`config.mk`:
```
export PLATFORM = ihp-sg13g2
export DESIGN_NAME = instruction_memory
export DESIGN_NICKNAME = d
export VERILOG_FILES = /design/src/rtl/instruction_memory.sv
export SDC_FILE = /design/constraint.sdc
export NUM_CORES = 1
export LEC_CHECK = 0
export ABC_CLOCK_PERIOD_IN_PS = 2800
export BUFFER_PORTS_ARGS = -buffer_cell sg13g2_buf_2
export CORE_ASPECT_RATIO = 0.8
export CORE_MARGIN = 20
export CORE_UTILIZATION = 35
export CTS_BUF_LIST = sg13g2_buf_4 sg13g2_buf_8
export DETAILED_ROUTE_END_ITERATION = 6
export MAX_ROUTING_LAYER = Metal4
export PLACE_DENSITY = 0.58
export SYNTH_ARGS = -nofsm -noshare
export SYNTH_HDL_FRONTEND = slang
export SYNTH_SLANG_ARGS = --single-unit
```
`constraint.sdc`:
```
create_clock -name clk -period 2.8 [get_ports clk]
set_input_delay 0.14 -clock clk [delete_from_list [all_inputs] [get_ports clk]]
set_output_delay 0.14 -clock clk [all_outputs]
set_load 0.02 [all_outputs]
```
`src/rtl/instruction_memory.sv`:
```
// Word-organised instruction store: combinational byte-addressed fetch, synchronous load port.
// Zero-latency read; load writes on the rising edge; no backpressure, every load is accepted or flagged.
module instruction_memory #(
    parameter int    Isize     = 32,
    parameter int    mem_size  = 10,
    parameter string INIT_FILE = ""
) (
    input  logic             clk,
    input  logic             reset,
    input  logic [Isize-1:0] address,
    output logic [Isize-1:0] instruction,
    output logic             addr_err,
    output logic             misaligned,
    input  logic             load_en,
    input  logic [Isize-1:0] load_addr,
    input  logic [Isize-1:0] load_data,
    output logic             load_err
);

    localparam int               IW       = Isize - 2;
    localparam int               AW       = (mem_size > 1) ? $clog2(mem_size) : 1;
    localparam logic [IW-1:0]    DEPTH    = IW'(mem_size);

    logic [Isize-1:0] mem [mem_size];

    logic [IW-1:0] rd_idx;
    logic [IW-1:0] ld_idx;
    logic          rd_in_range;
    logic          ld_in_range;
    logic          unused_ld_low;

    // The full word index is compared against the depth, so large addresses never alias.
    assign rd_idx      = address[Isize-1:2];
    assign ld_idx      = load_addr[Isize-1:2];
    assign rd_in_range = (rd_idx < DEPTH);
    assign ld_in_range = (ld_idx < DEPTH);
    assign unused_ld_low = ^load_addr[1:0];

    always_comb begin
        instruction = '0;
        if (rd_in_range) begin
            instruction = mem[rd_idx[AW-1:0]];
        end
    end

    assign addr_err   = ~rd_in_range;
    assign misaligned = (address[1:0] != 2'b00);

    // Reset clears the store and always takes priority over a pending load.
    always_ff @(posedge clk) begin
        if (reset) begin
            for (int i = 0; i < mem_size; i++) begin
                mem[i] <= '0;
            end
        end else if (load_en && ld_in_range) begin
            mem[ld_idx[AW-1:0]] <= load_data;
        end
    end

    always_ff @(posedge clk) begin
        if (reset) begin
            load_err <= 1'b0;
        end else if (load_en) begin
            load_err <= ~ld_in_range;
        end
    end

endmodule

```
==> results_dict.tcl, run 1 <==
set metrics [dict create \
    period_needed_ns 1.87 \
    area_growth_pct 14.0 \
    grt-busiest-layer "Metal2" \
    drive_above_1_share_pct 12.1 \
    start_util_pct 35.7 \
    syn_inst 1477 \
    ant_nets 0 \
    avgSynthCellArea_um2 22.2 \
    cts-resized-gates 0 \
    syn-cell-area_um2 32700 \
    clk_latency_ns 0.31 \
    critPathCaptureType "flop" \
    synth-seq-cells 321 \
    gr-usage-metal2_pct 16.2 \
    diodes 0 \
    combPwrFrac_pct 4.6 \
    clkPwrFrac_pct 29.1 \
    p_int_w 0.00791 \
    critical_path_class "input port to flop" \
    cp.required_ns 2.99 \
    die_x_um 382 \
    track_usage_pct 9.72 \
    worstMarginPinSlew_ns 0.742 \
    post-dp-hpwl_mm 49.8 \
    hold_start "load_data[20]" \
    reg2reg_to "mem[5][14]" \
    hold_viol 0 \
    peakVddDrop_mv 3.30 \
    reg2reg_slack_ns 2.23 \
    path_clk_slew_ns 0.04 \
    fin_skew_ns 0 \
    powerDensity_nw_per_um2 250 \
    post-cts-setup-buffers 0 \
    whs_path_depth 2 \
    netSwitchingFraction_pct 15.3 \
    cp-start-kind "input port" \
    use_metal4_pct 0.113 \
    grt_util_metal3_pct 12.1 \
    grt_setup_unrepaired "false" \
    fanout_violations 0 \
    r2r_cells 2 \
    cts_tree "done" \
    core_um2 91700 \
    clockBufferDepth 3 \
    vias 11800 \
    status "finished, final reports clean" \
    synthFlopType "dfrbpq_1" \
    synth_cell_types 26 \
    antenna_found_initial 0 \
    hp-class "input port to flop" \
    cts.hold.buffers_added 17 \
    grt_max_degree 9 \
    hold_path_end "mem[5][20]" \
    yosysSeqAreaShare_pct 48.0 \
    gp_congestion 0.630 \
    cts-root-buf "buf_8" \
    num_rows 71 \
    drv_slew 0 \
    p_leak_nw 3590 \
    r2r-start "mem[5][14]" \
    setup-tns-final_ns 0 \
    finalSetupViolations 0 \
    die_h_um 314 \
    viasPerCell 5.76 \
    grt_pass1_wl_mm 98.3 \
    routedWlPerCell_um 31.8 \
    clock.fmax_mhz 534 \
    drc_errors 0 \
    switchingPower_w 0.00143 \
    cts_sinks 321 \
    yosysWarnings 4 \
    yosys.area.top_type "dfrbpq_1" \
    path_max_fanout 8 \
    synth_top_cell_area_share_pct 48.0 \
    slew_headroom_pct 70.4 \
    grt_pass1_vias 13500 \
    portBuffers 131 \
    whs_ns 0.0442 \
    drt-initial-drc-count 471 \
    fin_nets 2147 \
    ios 134 \
    wl_mm 65.4 \
    finalCritPeriodShare_pct 66.8 \
    taps 0 \
    htreeDepth 3 \
    die_area_um2 120000 \
    first_pass_iters 5 \
    gr-total-overflow 0 \
    cts_inserted_buffers 50 \
    seq_power_share_pct 66.3 \
    synthTopCellsByArea "dfrbpq_1, mux2_1, nor2b_1" \
    cap_violations 0 \
    arrival_ns 2.06 \
]
==> power groups by stage <==
stage	logic (W)	clock network, W	registers [W]
after global routing	0.000463	0.00294	0.00619
after global placement	0.000397	0	0.00626
after CTS	0.000413	0.00276	0.00620
final	0.000425	0.00272	0.00620
after detailed placement	0.000398	0	0.00626
after floorplan	0.000282	0	0.00627
==> cells in the mapped netlist (32+ instances only) <==
master,n
a21oi_1,32
nor2_1,32
nor4_2,35
buf_8,36
nor2b_1,321
dfrbpq_1,321
nand2b_1,34
mux4_1,64
buf_4,45
buf_2,32
mux2_1,384
buf_1,53
==> critical path, stage by stage <==
cell           delay, ns
dlygate4sd3_1       0.34
buf_2               0.08
nor2b_1             0.11
and3_1              0.22
nand4_1             0.63
buf_1               0.35
mux2_1              0.19
==> through the flow <==
stage | total power (W) | cells | setup slack, ns | area (um2) | util [%]
floorplan | 0.00655 | 1797 | 1.60 | 35100 | -
global placement | 0.00666 | 1970 | 0.776 | 35500 | 38.7
detailed placement | 0.00666 | 1970 | 0.754 | 35500 | 38.7
CTS | 0.00937 | 2046 | 0.887 | 37200 | 40.5
global route | 0.00959 | 2055 | 0.773 | 37300 | 40.7
finish | 0.00934 | 2055 | 0.929 | 37300 | 40.7
==> sequential cells by signal, indices dropped and copies added, names as in the netlist <==
signal	cells
mem	320
load_err	1
==> cell usage in the layout, fill, tap and decap left out, types with 4 or more instances in the layout <==
cell / synthesis / layout
mux2_1: 384 / 384
nor2b_1: 321 / 321
dfrbpq_1: 321 / 321
tiehi: 1 / 321
buf_1: 53 / 186
buf_2: 32 / 155
mux4_1: 64 / 64
buf_8: 36 / 57
nor4_2: 35 / 35
nand2b_1: 34 / 34
nor2_1: 32 / 32
a21oi_1: 32 / 32
nor3_1: 31 / 31
dlygate4sd3_1: 0 / 26
nor4_1: 13 / 13
nand4_1: 11 / 11
nand2_1: 9 / 9
nand3_1: 8 / 8
inv_1: 3 / 4
==> worst max-delay path by stage <==
stage / startpoint / end / slack (ns) / cells after the start
finish: load_en / mem[7][2] / 0.93 / 7
global route: load_en / mem[2][16] / 0.77 / 7
CTS: address[4] / instruction[1] / 0.89 / 9
detailed placement: reset / mem[7][2] / 0.75 / 7
global placement: reset / mem[7][2] / 0.78 / 7
floorplan: address[30] / instruction[15] / 1.60 / 6
==> routing by layer <==
metal / wire, um / share of wire [%] / vias to the layer above
Metal1: - / - / 6297
Metal2: 34100 / 52 / 5439
Metal3: 30600 / 47 / 93
Metal4: 659 / 1.0 / 0
Metal5: 0 / 0 / -
==> cell type report <==
| class | count | area, um2 |
|---|---|---|
| tie cells | 321 | 2330 |
| inverters | 3 | 16.3 |
| clock buffers | 57 | 1340 |
| multi-input cells | 983 | 14700 |
| flip-flops and latches | 321 | 15700 |
| fillers | 5497 | 54400 |
| repair buffers | 368 | 3200 |
| clock inverters | 2 | 23.6 |
==> logic make-up (layout without fill, tap and decap cells) <==
family,count (synthesis),in the layout,synth area share [%]
simple gates,501,501,15.2
mux,448,448,28.7
flops,321,321,48.0
buf+inv,172,430,7.11
compound gates,34,34,0.942
other cells,1,321,0.0222
Note: power is estimated with default switching activity, not from simulation.
==> run 2: changes to the inputs <==
ABC_CLOCK_PERIOD_IN_PS = 1500   (was 2800)
PLACE_DENSITY = 0.6   (was 0.58)
clock period = 1.5 ns   (was 2.8 ns; I/O delays follow)
==> run 2 against run 1 <==
Effect of this change: highest routed layer unchanged; non-clock buffer count increased by 73; utilization increased by 1.6 points; cell count increased by 3.6%; routed wire length increased by 0.73%; count of clock-buffer cells in the layout unchanged; global-route usage increased by 0.11 points; first-iteration DRC count decreased by 14%; sequential cell count unchanged; clock power increased by 86%; sequential share of layout area decreased by 1.6 points.
==> results_dict.tcl, run 2 (synthesized netlist as in run 1, its figures left out) <==
set metrics [dict create \
    layout_common_cells "mux2_1, nor2b_1, dfrbpq_1, tiehi, buf_2" \
    num_rows 71 \
    largest_reg_flops 320 \
    critPathCaptureType "flop" \
    fanout_violations 0 \
    post-dp-hpwl_mm 50.8 \
    p_leak_nw 3540 \
    start_util_pct 35.7 \
    cts_tree "done" \
    final_common_cell "mux2_1" \
    post-cts-setup-buffers 0 \
    grt_max_degree 9 \
    final_cells 2128 \
    drive_above_1_share_pct 16.7 \
    fillers 5405 \
    reg_top3 "mem (320), load_err (1)" \
    path_cells "dlygate4sd3_1, buf_2, buf_2, nor4_1, nand4_1, buf_4, buf_4, buf_2, mux2_1" \
    seqCellArea_um2 15700 \
    powerDensity_nw_per_um2 451 \
    viasPerCell 5.64 \
    route.metal3.wl_mm 30.0 \
    die_h_um 314 \
    arrival_ns 1.60 \
    slowest_delay_ns 0.37 \
    path_clk_slew_ns 0.03 \
    gp_congestion 0.637 \
    die_area_um2 120000 \
    cp.required_ns 1.69 \
    drv_slew 0 \
    grt_pass1_vias 13600 \
    portBuffers 131 \
    critical_path_class "input port to flop" \
    multi_input_area_um2 14700 \
    cts_inserted_buffers 50 \
    cap_violations 0 \
    cts-root-buf "buf_8" \
    ant_nets 0 \
    ios 134 \
    fin_nets 2220 \
    status "finished, final reports clean" \
    antenna_found_initial 0 \
    area_growth_pct 18.4 \
    gr-total-overflow 0 \
    whs_ns 0.219 \
    htreeDepth 3 \
    hold_viol 0 \
    vias 12000 \
    finalSetupViolations 0 \
    metal2_length_mm 35.3 \
    worstMarginPinSlew_ns 0.287 \
    drc_errors 0 \
    critPathBufInv 6 \
    grt_setup_unrepaired "false" \
    fin_skew_ns 0 \
    dp_cells 2035 \
    clock.fmax_mhz 709 \
    cts_sinks 321 \
    finalCritPeriodShare_pct 94.1 \
    top_register "mem" \
    clk_latency_ns 0.31 \
    period_needed_ns 1.41 \
    clockBufferDepth 3 \
    core_um2 91700 \
    wl_metal4_um 604 \
    peakVddDrop_mv 6.10 \
    track_usage_pct 9.83 \
    die_x_um 382 \
    slew_headroom_pct 88.5 \
    cp_top_family "buffers and inverters" \
    routedWlPerCell_um 31.0 \
    hp-class "input port to flop" \
    diodes 0 \
    cp-start-kind "input port" \
    taps 0 \
    first_pass_iters 4 \
    wl_mm 65.9 \
    cp_slowest_cell "dlygate4sd3_1" \
    cpMostUsedCell "buf_2" \
    grt_pass1_wl_mm 99.4 \
    path_max_fanout 8 \
    drt-initial-drc-count 403 \
]
==> run 2: cell count changes in the layout (fill, tap and decap cells not counted) <==
cell | previous run | this run
buf_1 | 186 | 145
dlygate4sd3_1 | 26 | 34
buf_4 | 1 | 47
buf_2 | 155 | 187
buf_8 | 57 | 85
==> run 2: final cells by class <==
class                   count  area share (%)
flip-flops and latches    321            40.6
multi-input cells         983            37.9
repair buffers            441            12.0
tie cells                 321            6.01
clock buffers              57            3.47
clock inverters             2          0.0608
inverters                   3          0.0421
==> run 2: what timing repair did <==
item | CTS | global route
resized for setup | 0 | 1
endpoints found under the hold margin | 33 | 0
hold buffers | 34 | 0
setup endpoints to repair | 0 | 8
==> run 2: tightest hold or removal path, delay by kind of cell <==
kind          cells  cell delay, ns
simple gates      3            0.13
buf+inv           2            0.17
mux               1            0.11
==> run 2: path summary, 6_finish.rpt <==
check                start         end  slack (ns)  cells past startpoint
min          load_addr[16]  mem[0][27]        0.22                      6
max                  reset  mem[8][10]        0.09                      9
min reg2reg      mem[3][4]   mem[3][4]        0.38                      2
max reg2reg       load_err    load_err        0.70                      3
==> run 2: routing by layer <==
metal | track usage (%) | share of wire (%)
Metal5 | - | 0
Metal4 | 0.0141 | 0.92
Metal3 | 12.0 | 45
Metal2 | 16.9 | 54
==> run 2: metrics by stage <==
step | cell area, um2 | utilization, % | setup TNS (ns) | worst slack, ns | power, W
after floorplan | 35100 | - | 0 | 0.387 | 0.0122
after global placement | 36800 | 40.2 | 0 | 0.0435 | 0.0125
after detailed placement | 36800 | 40.2 | -0.241 | -0.0427 | 0.0125
after CTS | 38800 | 42.3 | 0 | 0.00912 | 0.0176
after global routing | 38800 | 42.3 | 0 | 0.00271 | 0.0180
final | 38800 | 42.3 | 0 | 0.0892 | 0.0175
==> run 2: power by group <==
part | total, W | internal (W) | switching, W
Clock | 0.00506 | 0.00281 | 0.00225
Sequential | 0.0116 | 0.0116 | 0.000000529
Combinational | 0.000866 | 0.000444 | 0.000421
==> run 3: changes to the inputs <==
RECOVER_POWER = 50   (was unset)
==> run 3 against run 2 <==
Effect of this change: sequential cell count did not move; clock power barely moved; fmax fell by 0.57%; critical path depth did not move; worst setup slack got worse by 0.0081 ns; sequential share of layout area rose by 0.30 points; hold slack got worse by 0.00074 ns; register-to-register slack barely moved; via count rose by 0.10%; utilization fell by 0.31 points; critical endpoint is now mem[7][8]; highest routed layer unchanged.
==> results_dict.tcl, run 3 (synthesized netlist as in run 1, its figures left out) <==
set metrics [dict create \
    metal2_length_mm 35.2 \
    clk_latency_ns 0.31 \
    final_common_cell "mux2_1" \
    cap_violations 0 \
    cts_inserted_buffers 50 \
    combPwrFrac_pct 4.9 \
    antenna_found_initial 0 \
    largest_reg_flops 320 \
    cp.required_ns 1.69 \
    hold_viol 0 \
    wl_mm 65.9 \
    drc_errors 0 \
    die_area_um2 120000 \
    slew_headroom_pct 85.2 \
    path_max_fanout 8 \
    utilization_pct 42.0 \
    cts-root-buf "buf_8" \
    htreeDepth 3 \
    start_util_pct 35.7 \
    drt-initial-drc-count 435 \
    switchingPower_w 0.00267 \
    finalSetupViolations 0 \
    path_clk_slew_ns 0.03 \
    post-cts-setup-buffers 0 \
    taps 0 \
    hp-class "input port to flop" \
    die_h_um 314 \
    top_register "mem" \
    clock.fmax_mhz 705 \
    powerDensity_nw_per_um2 454 \
    status "finished, final reports clean" \
    routedWlPerCell_um 30.9 \
    p_int_w 0.0148 \
    period_needed_ns 1.42 \
    layout_common_cells "mux2_1, nor2b_1, dfrbpq_1, tiehi, buf_2" \
    drv_slew 0 \
    fin_nets 2220 \
    dp_cells 2035 \
    worstMarginPinSlew_ns 0.371 \
    grt_setup_unrepaired "false" \
    netSwitchingFraction_pct 15.3 \
    gp_congestion 0.637 \
    p_leak_nw 3540 \
    route.metal3.wl_mm 30.0 \
    finalCritPeriodShare_pct 94.6 \
    vias 12000 \
    clockBufferDepth 3 \
    total_power_w 0.0175 \
    diodes 0 \
    clkPwrFrac_pct 29.0 \
    peakVddDrop_mv 6.03 \
    num_rows 71 \
    fillers 5446 \
    viasPerCell 5.64 \
    fin_skew_ns 0 \
    cp-start-kind "input port" \
    grt_pass1_wl_mm 99.4 \
    seq_power_share_pct 66.1 \
    drive_above_1_share_pct 15.0 \
    core_um2 91700 \
    grt_pass1_vias 13600 \
    critical_path_class "input port to flop" \
    die_x_um 382 \
    fanout_violations 0 \
    area_growth_pct 17.5 \
    track_usage_pct 9.83 \
    cts_sinks 321 \
    cts_tree "done" \
    whs_ns 0.219 \
    wl_metal4_um 696 \
    post-dp-hpwl_mm 50.8 \
    ant_nets 0 \
    portBuffers 131 \
    critPathCaptureType "flop" \
    reg_top3 "mem (320), load_err (1)" \
    gr-total-overflow 0 \
    ios 134 \
    grt_max_degree 9 \
    fin_ws_ns 0.0811 \
    first_pass_iters 4 \
    dpl_worst_slack_ns -0.0427 \
    arrival_ns 1.60 \
    final_cells 2128 \
]
==> run 3: final cells by class <==
type,count,area (um2),area share (%)
clock inverters,2,23.6,0.0613
flip-flops and latches,321,15700,40.9
multi-input cells,983,14600,37.9
clock buffers,57,1340,3.49
inverters,3,16.3,0.0424
tie cells,321,2330,6.05
repair buffers,441,4470,11.6
==> run 3: timing repair <==
| action | in CTS | in global routing |
|---|---|---|
| hold endpoints to repair | 33 | 0 |
| gates resized for setup | 0 | 1 |
| setup endpoints to repair | 0 | 8 |
| hold buffers | 34 | 0 |
==> run 3: power groups by stage <==
stage	Combinational (W)	Clock (W)	Sequential (W)
after floorplan	0.000526	0	0.0117
after global placement	0.000796	0	0.0117
after detailed placement	0.000801	0	0.0117
after CTS	0.000858	0.00514	0.0116
after global routing	0.000929	0.00546	0.0116
final	0.000855	0.00507	0.0116
==> run 3: stage by stage <==
step	TNS (ns)	area (um2)
after global placement	0	36800
after CTS	0	38800
after global routing	0	38500
after detailed placement	-0.241	36800
after floorplan	0	35100
final	0	38500
==> run 3: worst paths after layout <==
kind            startpoint  slack [ns]  depth (start not counted)    endpoint
max                  reset        0.08                          9   mem[7][8]
min          load_addr[16]        0.22                          6  mem[0][27]
max reg2reg       load_err        0.70                          3    load_err
min reg2reg     mem[1][24]        0.38                          2  mem[1][24]
==> run 3: critical path, stage by stage <==
cell           delay, ns
dlygate4sd3_1       0.36
buf_1               0.10
buf_2               0.14
buf_4               0.14
buf_1               0.14
nand2b_1            0.12
nor4_1              0.20
buf_1               0.19
mux2_1              0.13
==> run 3: per-layer routing <==
metal	track usage [%]	share of wire, %	vias up
Metal1	-	-	6440
Metal2	16.9	53	5467
Metal4	0.0141	1.1	0
Metal3	12.0	45	97
Metal5	-	0	-
